<file path="src/rtl/writeback_arbiter_pkg.sv">
// Shared types for the writeback arbiter: register index width and the queued
// result entry.
package wb_pkg;
  localparam int REG_ADDR_W = 5;
  localparam int DATA_W     = 64;

  typedef struct packed {
    logic [REG_ADDR_W-1:0] rd;
    logic [DATA_W-1:0]     data;
  } wb_entry_t;
endpackage

</file>
<file path="src/rtl/writeback_arbiter_if.sv">
// Producer, forwarding and register-file-write signals of the writeback arbiter.
// The slave modport is the arbiter's view of these signals.
interface writeback_arbiter_if #(
  parameter int DATA_W = 64,
  parameter int DEPTH  = 4
);
  logic                            mem_valid, mem_ready;
  logic [wb_pkg::REG_ADDR_W-1:0]   mem_rd;
  logic [DATA_W-1:0]               mem_data;
  logic                            alu_valid, alu_ready;
  logic [wb_pkg::REG_ADDR_W-1:0]   alu_rd;
  logic [DATA_W-1:0]               alu_data;
  logic [wb_pkg::REG_ADDR_W-1:0]   fwd_rd;
  logic                            fwd_hit;
  logic [DATA_W-1:0]               fwd_data;
  logic                            reg_write;
  logic [wb_pkg::REG_ADDR_W-1:0]   write_register;
  logic [DATA_W-1:0]               write_data;
  logic [$clog2(DEPTH):0]          occupancy;

  modport slave (
    input  mem_valid, mem_rd, mem_data, alu_valid, alu_rd, alu_data, fwd_rd,
    output mem_ready, alu_ready, fwd_hit, fwd_data,
           reg_write, write_register, write_data, occupancy
  );
  modport master (
    output mem_valid, mem_rd, mem_data, alu_valid, alu_rd, alu_data, fwd_rd,
    input  mem_ready, alu_ready, fwd_hit, fwd_data,
           reg_write, write_register, write_data, occupancy
  );
endinterface

</file>
<file path="src/rtl/writeback_arbiter_fifo.sv">
// Circular result queue: two ordered push ports (port 0 is older), one pop,
// per-entry valid bits and a parallel rd compare for forwarding.
module wb_fifo
  import wb_pkg::*;
#(
  parameter int DEPTH = 4,
  parameter int PW    = $clog2(DEPTH)
) (
  input  logic                  clk,
  input  logic                  rst_n,
  input  logic                  push0_i,
  input  wb_entry_t             push0_data_i,
  input  logic                  push1_i,
  input  wb_entry_t             push1_data_i,
  input  logic                  pop_i,
  input  logic [REG_ADDR_W-1:0] cmp_rd_i,
  output wb_entry_t             head_o,
  output logic [PW-1:0]         head_ptr_o,
  output wb_entry_t [DEPTH-1:0] ent_o,
  output logic [DEPTH-1:0]      match_o,
  output logic [PW:0]           count_o
);
  wb_entry_t [DEPTH-1:0] ent_q, ent_d;
  logic [DEPTH-1:0]      vld_q, vld_d;
  logic [PW-1:0]         head_q, head_d, tail_q, tail_d, tail1;
  logic [PW:0]           cnt_q, cnt_d;

  always_comb begin
    ent_d  = ent_q;
    vld_d  = vld_q;
    head_d = head_q;
    tail1  = tail_q;
    if (pop_i) begin
      vld_d[head_q] = 1'b0;
      head_d        = head_q + PW'(1);
    end
    if (push0_i) begin
      ent_d[tail_q] = push0_data_i;
      vld_d[tail_q] = 1'b1;
      tail1         = tail_q + PW'(1);
    end
    // Port 1 lands in the slot after port 0 so same-cycle pushes stay ordered.
    if (push1_i) begin
      ent_d[tail1] = push1_data_i;
      vld_d[tail1] = 1'b1;
    end
    tail_d = tail1 + PW'(push1_i);
    cnt_d  = cnt_q + (PW+1)'(push0_i) + (PW+1)'(push1_i) - (PW+1)'(pop_i);
  end

  always_ff @(posedge clk or negedge rst_n) begin
    if (!rst_n) begin
      ent_q  <= '0;
      vld_q  <= '0;
      head_q <= '0;
      tail_q <= '0;
      cnt_q  <= '0;
    end else begin
      ent_q  <= ent_d;
      vld_q  <= vld_d;
      head_q <= head_d;
      tail_q <= tail_d;
      cnt_q  <= cnt_d;
    end
  end

  always_comb begin
    match_o = '0;
    for (int i = 0; i < DEPTH; i++)
      match_o[i] = vld_q[i] && (ent_q[i].rd == cmp_rd_i);
  end

  assign head_o     = ent_q[head_q];
  assign head_ptr_o = head_q;
  assign ent_o      = ent_q;
  assign count_o    = cnt_q;
endmodule

</file>
<file path="src/rtl/writeback_arbiter.sv">
// Merges ALU and load results into the single register-file write port through
// an in-order queue, with a combinational forwarding lookup over pending values.
module writeback_arbiter
  import wb_pkg::*;
#(
  parameter int DEPTH = 4
) (
  input logic                clk,
  input logic                rst_n,
  writeback_arbiter_if.slave wb
);
  localparam int PW = $clog2(DEPTH);

  logic [PW:0]           occ, free;
  logic                  mem_push, alu_push, pop;
  wb_entry_t             mem_ent, alu_ent, head;
  wb_entry_t [DEPTH-1:0] ent;
  logic [DEPTH-1:0]      match;
  logic [PW-1:0]         head_ptr, idx;
  logic                  rw_q, rw_d;
  logic [REG_ADDR_W-1:0] wr_q, wr_d;
  logic [DATA_W-1:0]     wd_q, wd_d;
  logic                  hit;
  logic [DATA_W-1:0]     hit_data;

  // Credit is taken from the pre-pop occupancy only; a full queue cannot accept.
  assign free         = (PW+1)'(DEPTH) - occ;
  assign wb.mem_ready = rst_n && (free >= (PW+1)'(1));
  assign wb.alu_ready = rst_n && (wb.mem_valid ? (free >= (PW+1)'(2))
                                               : (free >= (PW+1)'(1)));

  assign mem_push = wb.mem_valid && wb.mem_ready && (wb.mem_rd != '0);
  assign alu_push = wb.alu_valid && wb.alu_ready && (wb.alu_rd != '0);
  assign mem_ent  = '{rd: wb.mem_rd, data: wb.mem_data};
  assign alu_ent  = '{rd: wb.alu_rd, data: wb.alu_data};
  assign pop      = (occ != '0);

  wb_fifo #(.DEPTH(DEPTH)) u_fifo (
    .clk          (clk),
    .rst_n        (rst_n),
    .push0_i      (mem_push),
    .push0_data_i (mem_ent),
    .push1_i      (alu_push),
    .push1_data_i (alu_ent),
    .pop_i        (pop),
    .cmp_rd_i     (wb.fwd_rd),
    .head_o       (head),
    .head_ptr_o   (head_ptr),
    .ent_o        (ent),
    .match_o      (match),
    .count_o      (occ)
  );

  always_comb begin
    rw_d = pop;
    wr_d = wr_q;
    wd_d = wd_q;
    if (pop) begin
      wr_d = head.rd;
      wd_d = head.data;
    end
  end

  always_ff @(posedge clk or negedge rst_n) begin
    if (!rst_n) begin
      rw_q <= 1'b0;
      wr_q <= '0;
      wd_q <= '0;
    end else begin
      rw_q <= rw_d;
      wr_q <= wr_d;
      wd_q <= wd_d;
    end
  end

  // Walk oldest to youngest so a younger match overrides; output stage is oldest.
  always_comb begin
    hit      = 1'b0;
    hit_data = '0;
    idx      = '0;
    if (wb.fwd_rd != '0) begin
      if (rw_q && (wr_q == wb.fwd_rd)) begin
        hit      = 1'b1;
        hit_data = wd_q;
      end
      for (int k = 0; k < DEPTH; k++) begin
        idx = head_ptr + PW'(k);
        if (match[idx]) begin
          hit      = 1'b1;
          hit_data = ent[idx].data;
        end
      end
    end
  end

  assign wb.fwd_hit        = hit;
  assign wb.fwd_data       = hit_data;
  assign wb.reg_write      = rw_q;
  assign wb.write_register = wr_q;
  assign wb.write_data     = wd_q;
  assign wb.occupancy      = occ;
endmodule

</file>
<file path="src/flat_wrapper.sv">
// flat-port wrapper written by rule: the top's interface ports become plain ports
module writeback_arbiter_flat import wb_pkg::*;
#(
  parameter int DEPTH = 4
)
  (clk, rst_n, wb_mem_valid, wb_mem_rd, wb_mem_data, wb_alu_valid, wb_alu_rd, wb_alu_data, wb_fwd_rd, wb_mem_ready, wb_alu_ready, wb_fwd_hit, wb_fwd_data, wb_reg_write, wb_write_register, wb_write_data, wb_occupancy);
  writeback_arbiter_if #(.DATA_W(DATA_W), .DEPTH(DEPTH)) wb_i ();
  input logic clk;
  input logic rst_n;
  input wire logic [$bits(wb_i.mem_valid)-1:0] wb_mem_valid;
  input wire logic [$bits(wb_i.mem_rd)-1:0] wb_mem_rd;
  input wire logic [$bits(wb_i.mem_data)-1:0] wb_mem_data;
  input wire logic [$bits(wb_i.alu_valid)-1:0] wb_alu_valid;
  input wire logic [$bits(wb_i.alu_rd)-1:0] wb_alu_rd;
  input wire logic [$bits(wb_i.alu_data)-1:0] wb_alu_data;
  input wire logic [$bits(wb_i.fwd_rd)-1:0] wb_fwd_rd;
  output wire logic [$bits(wb_i.mem_ready)-1:0] wb_mem_ready;
  output wire logic [$bits(wb_i.alu_ready)-1:0] wb_alu_ready;
  output wire logic [$bits(wb_i.fwd_hit)-1:0] wb_fwd_hit;
  output wire logic [$bits(wb_i.fwd_data)-1:0] wb_fwd_data;
  output wire logic [$bits(wb_i.reg_write)-1:0] wb_reg_write;
  output wire logic [$bits(wb_i.write_register)-1:0] wb_write_register;
  output wire logic [$bits(wb_i.write_data)-1:0] wb_write_data;
  output wire logic [$bits(wb_i.occupancy)-1:0] wb_occupancy;
  assign wb_i.mem_valid = wb_mem_valid;
  assign wb_i.mem_rd = wb_mem_rd;
  assign wb_i.mem_data = wb_mem_data;
  assign wb_i.alu_valid = wb_alu_valid;
  assign wb_i.alu_rd = wb_alu_rd;
  assign wb_i.alu_data = wb_alu_data;
  assign wb_i.fwd_rd = wb_fwd_rd;
  assign wb_mem_ready = wb_i.mem_ready;
  assign wb_alu_ready = wb_i.alu_ready;
  assign wb_fwd_hit = wb_i.fwd_hit;
  assign wb_fwd_data = wb_i.fwd_data;
  assign wb_reg_write = wb_i.reg_write;
  assign wb_write_register = wb_i.write_register;
  assign wb_write_data = wb_i.write_data;
  assign wb_occupancy = wb_i.occupancy;
  writeback_arbiter #(.DEPTH(DEPTH)) u_core (.clk(clk), .rst_n(rst_n), .wb(wb_i));
endmodule
</file>
<file path="config.mk">
export PLATFORM = asap7
export DESIGN_NAME = writeback_arbiter_flat
export DESIGN_NICKNAME = d
export VERILOG_FILES = /design/src/rtl/writeback_arbiter_pkg.sv /design/src/rtl/writeback_arbiter_if.sv /design/src/rtl/writeback_arbiter_fifo.sv /design/src/rtl/writeback_arbiter.sv /design/src/flat_wrapper.sv
export SDC_FILE = /design/constraint.sdc
export NUM_CORES = 1
export LEC_CHECK = 0
export ABC_CLOCK_PERIOD_IN_PS = 380
export BUFFER_PORTS_ARGS = -buffer_cell BUFx3_ASAP7_75t_R
export CORE_UTILIZATION = 44
export CORNER = BC
export CTS_CLUSTER_SIZE = 16
export DETAILED_ROUTE_END_ITERATION = 10
export SETUP_SLACK_MARGIN = 15.0
export SLEW_MARGIN = 15
export SYNTH_ARGS = -nofsm -noshare
export SYNTH_HDL_FRONTEND = slang
export SYNTH_SLANG_ARGS = --single-unit
</file>
<file path="constraint.sdc">
# times in ps, capacitances in fF
create_clock -name clk -period 380 [get_ports clk]
set_input_delay 38 -clock clk [delete_from_list [all_inputs] [get_ports clk]]
set_output_delay 38 -clock clk [all_outputs]
set_load 5 [all_outputs]
</file>
==> run summary, run 1 <==
Die height -> 31.7 µm
Cell variety after synth -> 48
Largest area contributor in the netlist -> DFFASRHQNx1
Die width -> 31.7 µm
Post-route cell area -> 476 µm²
Seq cells post-synth -> 357
# rows -> 109
Period utilization -> 121%
Crit-path cells -> INVx3 > BUFx24 > AO21x1 > NOR2x1 > AO21x1 > AO221x1 > AO32x2 > BUFx6f
Initial drt markers -> 1,141
Routed vias -> 35,100
Worst Path Max Fanout -> 103
Fin crit period -> 461 ps
Warnings, synthesis -> 1
Detail Route Antenna Nets -> 0
Final Hold Fails -> 0
Area grow syn2layout -> 22.4%
Vias in the first global route -> 30,800
Gpl congestion -> 0.580
Area share of the largest cell type after synthesis -> 34.8%
Final routed DRC violation total -> 0
Share of layout cells above drive strength 1 -> 40.8%
Post-Synthesis Cell Area -> 389 µm²
Leakage -> 244 nW
Clock Skew -> 9.96 ps
First-pass GRT wire length -> 18,100 µm
N_diodes -> 0
CP Capture Type -> primary output
Synth cell count leaders -> OA21x2, DFFASRHQNx1, AO221x1
Dpl hpwl -> 7800 µm
Sink Count -> 357
Most used DFF post-synth -> DFFASRHQNx1
Hold Crit Class -> input port to asynchronous set/reset pin
Initial cell density of the core -> 44.5%
Max Slew Vio Count -> 49
CTS H-tree depth -> 1
Ys async rst share -> 100%
Routed len/inst -> 3.03 µm
Slew HR -> -22.3%
Final wirelength -> 12,500 µm
Final hold slack -> 3.14 ps
Syn Inst Count -> 2,923
Slowest-stage cell, CP -> AO21x1
Gr usage total -> 14.3%
Reg clk slew, reported paths -> 12 ps
Top cells by area, synth -> DFFASRHQNx1, AO221x1, OA21x2
Data arrival, critical path -> 423 ps
Max Cap Viol -> 0
Run status -> complete, but fails checks
Worst EP required -> 342 ps
CP Class -> flop to primary output
Largest net degree at the start of global routing -> 122
Core area -> 874 µm²
Worst-margin pin slew -> 391 ps
Port buffer count -> 286
CTS Buf Count -> 26
Vias per cell -> 8.49
Final TNS setup -> -2407 ps
Placement Cell Area -> 424 µm²
Synthesized area per cell -> 0.133 µm²
Most used cell, CP -> AO21x1
Drt first pass iters -> 5
Violated checks -> max-slew violations, negative setup slack
Most common cell in the netlist -> OA21x2
Grt ovf -> 0
CTS tree -> built
Max stage delay on crit path -> 61 ps
Register area share after synthesis -> 34.8%
Maximum vdd drop -> 12,100 µV
Power Total -> 16.0 mW
Clk Latency, worst-skew pair -> 77 ps
Critical Path Source Type -> flop
Fin nets -> 4,008
RSZ-0062 raised after global routing -> yes
Fmax -> 2170 MHz
Root Buffer Master -> BUFx8
PD cells -> 33,600 nW/µm²
Die area -> 1010 µm²
Pre-CTS setup slack -> 26.3 ps
Fillers -> 4,741
I/O pin count -> 287
Final setup violation count -> 64
Setup slack after layout -> -80.8 ps
Longest Clk Path Bufs -> 3
## repair_timing
item                       in CTS  in global routing
gates resized for setup       108                108
setup buffers                  34                 25
setup endpoints to repair      64                 68
gates cloned                    3                  6
hold buffers                  395                  3
hold endpoints to repair      323                  3
pin swaps                      33                 58
## placed cells by master (no fill, tap or decap), types with 38 or more instances in the layout
cell	n
AND2x2	98
AO221x1	334
AOI22x1	54
OA211x2	91
AO32x2	54
TIEHIx1	357
BUFx3	313
AOI21x1	38
INVx1	226
AO21x1	280
BUFx2	398
BUFx6f	107
NAND2x1	285
OA21x2	374
DFFASRHQNx1	357
NOR2x1	276
## metal layers
layer | vias to the layer above | wire length (µm) | track usage [%]
M5 | 10 | 334 | 2.09
M2 | 19500 | 4190 | 33.7
M1 | 12100 | - | -
M3 | 3128 | 6250 | 30.5
M4 | 333 | 1740 | 3.03
M6 | 2 | 5 | 0
M7 | - | 2 | 0.0276
## worst paths after layout
| check | cells after the start | start | slack (ps) | to |
|---|---|---|---|---|
| max in group asynchronous | 4 | rst_n | 205 | u_core.u_fifo.ent_o[204]$_DFF_PN0_ |
| min in group clk | 4 | wb_alu_rd[4] | 3 | u_core.u_fifo.ent_o[68]$_DFF_PN0_ |
| worst max register to register | 11 | u_core.u_fifo.count_o[1]$_DFF_PN0_ | 29 | u_core.u_fifo.ent_o[227]$_DFF_PN0_ |
| worst min-delay path | 3 | rst_n | 3 | u_core.wb.write_data[16]$_DFFE_PN0P_ |
| worst min register to register | 2 | u_core.wb.write_data[21]$_DFFE_PN0P_ | 48 | u_core.wb.write_data[21]$_DFFE_PN0P_ |
| worst max-delay path | 8 | u_core.u_fifo.head_ptr_o[0]$_DFFE_PN0P_ | -81 | wb_fwd_data[30] |
## metrics by stage
stage / instances / util (%)
final: 4131 / 54.5
after detailed placement: 3637 / 48.5
after CTS: 4097 / 53.6
after floorplan: 3279 / -
after global routing: 4131 / 54.5
after global placement: 3637 / 48.5
## registers in the layout, summed over array words and instances, names as in the netlist
register and cells:
u_core.u_fifo.vld_q 4, u_core.u_fifo.tail_q 2, u_core.wb.write_data 64, u_core.u_fifo.ent_o 276
u_core.u_fifo.head_ptr_o 2, u_core.u_fifo.count_o 3, u_core.wb.reg_write 1, u_core.wb.write_register 5
## critical path, delay by kind of cell (launching register included)
family	cells	cell delay (ps)
flip-flops	1	50
AND/OR/NAND/NOR	1	9
buffers and inverters	3	49
AO/OA/AOI/OAI	4	118
## layout make-up
cell class | instances | area (µm²) | area share, %
sequential | 357 | 135 | 28.4
clock inverter | 1 | 0.321 | 0.0674
inverter | 232 | 10.3 | 2.16
tie | 357 | 15.6 | 3.28
tap | 273 | 7.96 | 1.67
multi-input combinational | 2042 | 221 | 46.4
timing repair buffer | 842 | 77.3 | 16.2
clock buffer | 27 | 8.22 | 1.73
## power breakdown
group	internal (mW)	switching, mW
Sequential	2.56	0.644
Clock	0.620	0.542
Combinational	5.90	5.75
Total	9.08	6.94
## cell families (layout without fill, tap and decap cells)
group	Yosys count	count (layout)	share of synthesized area [%]
buf+inv	524	1102	8.77
other cells	1	357	0.0112
xor+xnor	26	26	1.08
flops	357	357	34.8
compound gates	1274	1275	38.3
fa+ha+maj	3	3	0.157
simple gates	738	738	16.9
(Power assumes the default switching activity.)
==> inputs of run 2 (changes only) <==
--- a/config.mk
+++ b/config.mk
@@ -7,6 +7,7 @@
 export LEC_CHECK = 0
 export ABC_CLOCK_PERIOD_IN_PS = 380
 export BUFFER_PORTS_ARGS = -buffer_cell BUFx3_ASAP7_75t_R
+export CORE_ASPECT_RATIO = 2
 export CORE_UTILIZATION = 44
 export CORNER = BC
 export CTS_CLUSTER_SIZE = 16
==> run 2 against run 1 <==
Effect of this change: the flow finishes with violations (negative setup slack); sequential power is essentially flat; final area shrank 0.92%; critical path depth is 2 higher; sequential share of layout area rose by 0.26 points; flip-flop and latch count unchanged; power is 2.4% lower; critical endpoint is now wb_fwd_data[45]; cell count rose by 0.56%.
==> run summary, run 2 (same netlist as run 1, synthesis figures left out) <==
Leakage -> 238 nW
Share of layout cells above drive strength 1 -> 40.7%
Sw Pwr -> 6.93 mW
Violated checks -> negative setup slack
Reg-to-reg setup timing slack -> 34 ps
Commonest non-fill, non-tap cell in the layout -> BUFx2
Initial drt markers -> 1,117
Hold Crit Class -> input port to flop
Max FFs per register -> 276
Sequential power share -> 20.6%
Final Hold Fails -> 0
Max Cap Viol -> 0
First-pass GRT wire length -> 18,800 µm
Core Util, Final -> 53.8%
Vias per cell -> 8.51
Die height -> 44.0 µm
Slowest-stage cell, CP -> DFFASRHQNx1
CTS Buf Count -> 26
Crit-path cells -> INVx4 > BUFx3 > BUFx10 > NAND2x1 > OA21x2 > NOR2x1 > AO21x1 > AOI22x1 > AO32x2 > BUFx3
Initial cell density of the core -> 44.3%
M4 wire len -> 1820 µm
Highest-count cells in the layout ignoring fill and taps -> BUFx2, OA21x2, DFFASRHQNx1, TIEHIx1, BUFx3
Gpl congestion -> 0.584
Grt ovf -> 0
Clock share of power -> 7.5%
N_diodes -> 0
Fmax -> 2220 MHz
Detail Route Antenna Nets -> 0
CP Capture Type -> primary output
RR Startpoint -> u_core.u_fifo.count_o[1]$_DFF_PN0_
Hold Path Sink -> u_core.u_fifo.ent_o[2]$_DFF_PN0_
Wire length on M3 -> 6880 µm
Length of routed wiring on M2 -> 4020 µm
Clk Latency, worst-skew pair -> 77 ps
Longest Clk Path Bufs -> 3
Vias in the first global route -> 31,400
Post-route cell area -> 472 µm²
Placement Cell Area -> 425 µm²
CP Class -> flop to primary output
Routed vias -> 35,400
Final TNS setup -> -1892 ps
Clock Skew -> 8.36 ps
Worst Path Max Fanout -> 93
Reg clk slew, reported paths -> 12 ps
Maximum vdd drop -> 11,700 µV
Worst EP required -> 342 ps
I/O pin count -> 287
Min-delay src -> wb_alu_data[2]
Root Buffer Master -> BUFx8
Run status -> complete, but fails checks
Port buffer count -> 286
Die area -> 1010 µm²
Worst-margin pin slew -> 293 ps
Placed instance count -> 3,673
Core area -> 877 µm²
RSZ-0062 raised after global routing -> yes
Final routed DRC violation total -> 0
Largest net degree at the start of global routing -> 109
Most used cell, CP -> BUFx3
Period utilization -> 118%
Final setup violation count -> 62
Final wirelength -> 13,100 µm
Hold depth -> 4
Drt first pass iters -> 6
Max Slew Vio Count -> 0
Fin nets -> 3,994
Data arrival, critical path -> 412 ps
Area grow syn2layout -> 21.3%
Logic pwr share -> 71.9%
R2r endpoint -> u_core.u_fifo.ent_o[93]$_DFF_PN0_
Max stage delay on crit path -> 54 ps
Fin crit period -> 450 ps
Die width -> 23.0 µm
Gr usage total -> 14.9%
Internal power -> 8.70 mW
# rows -> 155
Routed len/inst -> 3.16 µm
CTS H-tree depth -> 1
Sw frac -> 44.3%
Slew HR -> 8.56%
Setup slack after layout -> -69.9 ps
Dpl hpwl -> 8040 µm
R2R depth -> 11
Non-Filler Instances -> 4,154
Power Total -> 15.6 mW
CTS tree -> built
Sink Count -> 357
PD cells -> 33,100 nW/µm²
Critical Path Source Type -> flop
Fillers -> 4,719
[run 2: cell count changes in the layout (fill, tap and decap cells not counted), sizes merged]
cell and change:
BUF -14, INV +1, AO21 -1
[run 2: layout make-up]
cell class,instances,area (µm²),area share [%]
clock inverters,1,0.321,0.0680
repair inverters,1,0.0583,0.0124
tie cells,357,15.6,3.31
clock buffers,27,8.22,1.74
repair buffers,828,71.9,15.2
multi-input cells,2041,221,46.8
flip-flops and latches,357,135,28.7
well taps,310,9.04,1.92
inverters,232,10.3,2.19
[run 2: metal layers]
layer  part of all wire, %  GRT usage, %
M2                      31          32.5
M3                      52          33.3
M4                      14          3.21
M5                     3.1          3.01
M6                   0.023             0
M7                       0             0
[run 2: repair_timing]
item / CTS / global route
pin swaps: 17 / 51
hold buffers: 408 / 0
hold endpoints to repair: 303 / 0
cloned: 3 / 5
setup endpoints to repair: 64 / 64
gates resized for setup: 29 / 60
setup buffers: 22 / 13
[run 2: power groups by stage]
stage | registers, mW | logic, mW | clock network [mW]
floorplan | 3.15 | 8.74 | 0
global placement | 3.23 | 10.3 | 0
detailed placement | 3.24 | 10.4 | 0
CTS | 3.21 | 10.9 | 1.17
global route | 3.26 | 11.6 | 1.21
finish | 3.22 | 11.2 | 1.17
[run 2: critical path: cells and delay by family (launching register included)]
kind / cells / cell delay [ps]
AOI/OAI and AO/OA: 4 / 75
and+or+nand+nor: 2 / 53
DFF: 1 / 54
buffers and inverters: 4 / 61
[run 2: worst max path at each step]
stage                                            start  cells past startpoint  slack (ps)                           endpoint
2_1_floorplan                             wb_mem_rd[4]                     13          63  u_core.u_fifo.ent_o[79]$_DFF_PN0_
3_3_place_gp                              wb_fwd_rd[4]                     10          37                    wb_fwd_data[22]
3_5_place_dp                              wb_fwd_rd[4]                     10          38                    wb_fwd_data[22]
4_1_cts             u_core.u_fifo.ent_o[135]$_DFF_PN0_                      8         -24                    wb_fwd_data[15]
5_1_grt             u_core.u_fifo.ent_o[274]$_DFF_PN0_                     11         -36                    wb_fwd_data[25]
6_report       u_core.u_fifo.head_ptr_o[0]$_DFFE_PN0P_                     10         -70                    wb_fwd_data[45]
[run 2: stage by stage]
step | setup slack (ps) | hold WS, ps
after detailed placement | 37.6 | 45.1
after CTS | -24.1 | 0.00276
after global placement | 37.3 | 45.1
after global routing | -35.8 | 0.210
after floorplan | 62.9 | 21.1
final | -69.9 | 3.80
==> inputs of run 3 (changes only) <==
--- a/config.mk
+++ b/config.mk
@@ -6,7 +6,7 @@
 export NUM_CORES = 1
 export LEC_CHECK = 0
 export ABC_CLOCK_PERIOD_IN_PS = 380
-export BUFFER_PORTS_ARGS = -buffer_cell BUFx3_ASAP7_75t_R
+export BUFFER_PORTS_ARGS = -buffer_cell BUFx2_ASAP7_75t_R
 export CORE_ASPECT_RATIO = 2
 export CORE_UTILIZATION = 44
 export CORNER = BC
==> run 3 against run 2 <==
Effect of this change: the flow still finishes with violations (negative setup slack); cell count is 0.63% higher; sequential share of layout area fell by 0.057 points; via count fell by 0.19%; fmax up 7.4%; sequential power is essentially flat; utilization increased by 0.11 points; critical endpoint is now wb_fwd_data[15].
==> run summary, run 3 (same netlist as run 1, synthesis figures left out) <==
Clock share of power -> 7.4%
Core area -> 877 µm²
Vias per cell -> 8.45
I/O pin count -> 287
Die width -> 23.0 µm
Critical Path Source Type -> flop
Maximum vdd drop -> 12,600 µV
Final routed DRC violation total -> 0
Period utilization -> 110%
Die height -> 44.0 µm
Sw Pwr -> 6.96 mW
Final Hold Fails -> 0
Fmax -> 2390 MHz
Slew HR -> 33.7%
CP Capture Type -> primary output
PD cells -> 33,400 nW/µm²
Violated checks -> negative setup slack
R2r endpoint -> u_core.u_fifo.ent_o[266]$_DFF_PN0_
Area grow syn2layout -> 21.5%
Hold Path Sink -> u_core.u_fifo.ent_o[238]$_DFF_PN0_
Reg-to-reg setup timing slack -> 24 ps
Sink Count -> 357
Run status -> complete, but fails checks
Root Buffer Master -> BUFx8
Hold depth -> 4
Internal power -> 8.81 mW
Hold Crit Class -> input port to flop
Routed len/inst -> 3.17 µm
Highest-count cells in the layout ignoring fill and taps -> BUFx2, OA21x2, DFFASRHQNx1, TIEHIx1, AO221x1
Grt ovf -> 0
Worst EP required -> 342 ps
Commonest non-fill, non-tap cell in the layout -> BUFx2
RR Startpoint -> u_core.u_fifo.count_o[1]$_DFF_PN0_
N_diodes -> 0
Dpl hpwl -> 8130 µm
Initial cell density of the core -> 44.3%
Gr usage total -> 15.1%
RSZ-0062 raised after global routing -> yes
Port buffer count -> 286
Final setup violation count -> 64
Max FFs per register -> 276
Initial drt markers -> 1,282
CTS Buf Count -> 26
Pre-CTS setup slack -> 20.5 ps
R2R depth -> 11
Reg clk slew, reported paths -> 17 ps
Clk Latency, worst-skew pair -> 76 ps
Power Total -> 15.8 mW
Min-delay src -> wb_mem_data[31]
Sw frac -> 44.1%
Share of layout cells above drive strength 1 -> 40.7%
Longest Clk Path Bufs -> 3
Worst Path Max Fanout -> 123
CTS H-tree depth -> 1
Vias in the first global route -> 31,600
Worst-margin pin slew -> 212 ps
Sequential power share -> 20.3%
Clock Skew -> 9.60 ps
Fin nets -> 4,020
Gpl congestion -> 0.593
Largest net degree at the start of global routing -> 125
Max Slew Vio Count -> 0
Drt first pass iters -> 7
Leakage -> 238 nW
Max Cap Viol -> 0
# rows -> 155
Setup slack after layout -> -38.8 ps
Routed vias -> 35,300
Final wirelength -> 13,300 µm
First-pass GRT wire length -> 19,000 µm
Data arrival, critical path -> 381 ps
Fin crit period -> 419 ps
Die area -> 1010 µm²
CP Class -> flop to primary output
Logic pwr share -> 72.3%
CTS tree -> built
Detail Route Antenna Nets -> 0
-- run 3: changes by cell type in the layout (fill, tap and decap cells not counted), sizes merged --
cell,previous run,this run
INV,233,232
BUF,855,882
-- run 3: timing repair --
item / 4_1_cts / 5_1_grt
endpoints found under the hold margin: 331 / 2
pin swaps: 8 / 22
setup endpoints to repair: 64 / 76
cloned: 3 / 2
hold buffers: 406 / 1
setup buffers: 38 / 9
gates resized for setup: 143 / 45
-- run 3: worst max-delay path by stage --
stage	startpoint	endpoint	slack [ps]	depth (start not counted)
3_3_place_gp	wb_mem_rd[4]	u_core.u_fifo.ent_o[133]$_DFF_PN0_	23	12
6_report	u_core.u_fifo.head_ptr_o[0]$_DFFE_PN0P_	wb_fwd_data[15]	-39	8
2_1_floorplan	wb_mem_rd[4]	u_core.u_fifo.ent_o[79]$_DFF_PN0_	63	13
3_5_place_dp	wb_mem_rd[4]	u_core.u_fifo.ent_o[133]$_DFF_PN0_	21	12
5_1_grt	u_core.u_fifo.head_ptr_o[0]$_DFFE_PN0P_	wb_fwd_data[15]	-49	8
4_1_cts	u_core.u_fifo.ent_o[133]$_DFF_PN0_	wb_fwd_data[20]	-25	9
-- run 3: metrics by stage --
step	setup TNS, ps	utilization (%)	std cells	hold WS, ps	area [µm²]
5_1_grt	-1785	53.9	4180	0.634	473
6_report	-1190	53.9	4180	4.81	473
2_1_floorplan	0	-	3279	21.1	404
4_1_cts	-1202	53.5	4167	0.0116	469
3_3_place_gp	0	48.3	3692	47.8	423
3_5_place_dp	0	48.3	3692	47.8	423
-- run 3: cell type report --
| class | count | area, µm² |
|---|---|---|
| Multi-Input combinational cell | 2041 | 220 |
| Sequential cell | 357 | 135 |
| Clock buffer | 27 | 8.22 |
| Tap cell | 310 | 9.04 |
| Timing Repair Buffer | 855 | 73.6 |
| Clock inverter | 1 | 0.321 |
| Tie cell | 357 | 15.6 |
| Fill cell | 4760 | 404 |
| Inverter | 232 | 10.3 |
-- run 3: routing by layer --
layer  vias up  part of all wire (%)  track usage, %  wire [µm]
M1       12100                     -               -          -
M2       19800                    31            32.8       4070
M3        3108                    53            34.0       6990
M4         292                    14            3.17       1840
M5           2                   2.8            2.78        368
M6           0                     0               0          0
M7           -                     0               0          0
-- run 3: power groups by stage --
stage	clock network [mW]	registers, mW	logic [mW]
after floorplan	0	3.15	8.74
after global placement	0	3.24	10.1
after detailed placement	0	3.25	10.2
after CTS	1.17	3.19	11.1
after global routing	1.21	3.25	11.8
final	1.17	3.20	11.4
-- run 3: worst max-delay path, cell delays in order, from the launching register on --
cell,delay [ps]
DFFASRHQNx1,55
BUFx3,26
BUFx6f,16
BUFx16f,20
OA211x2,51
AO21x1,20
AO221x1,22
AO32x2,26
BUFx3,18
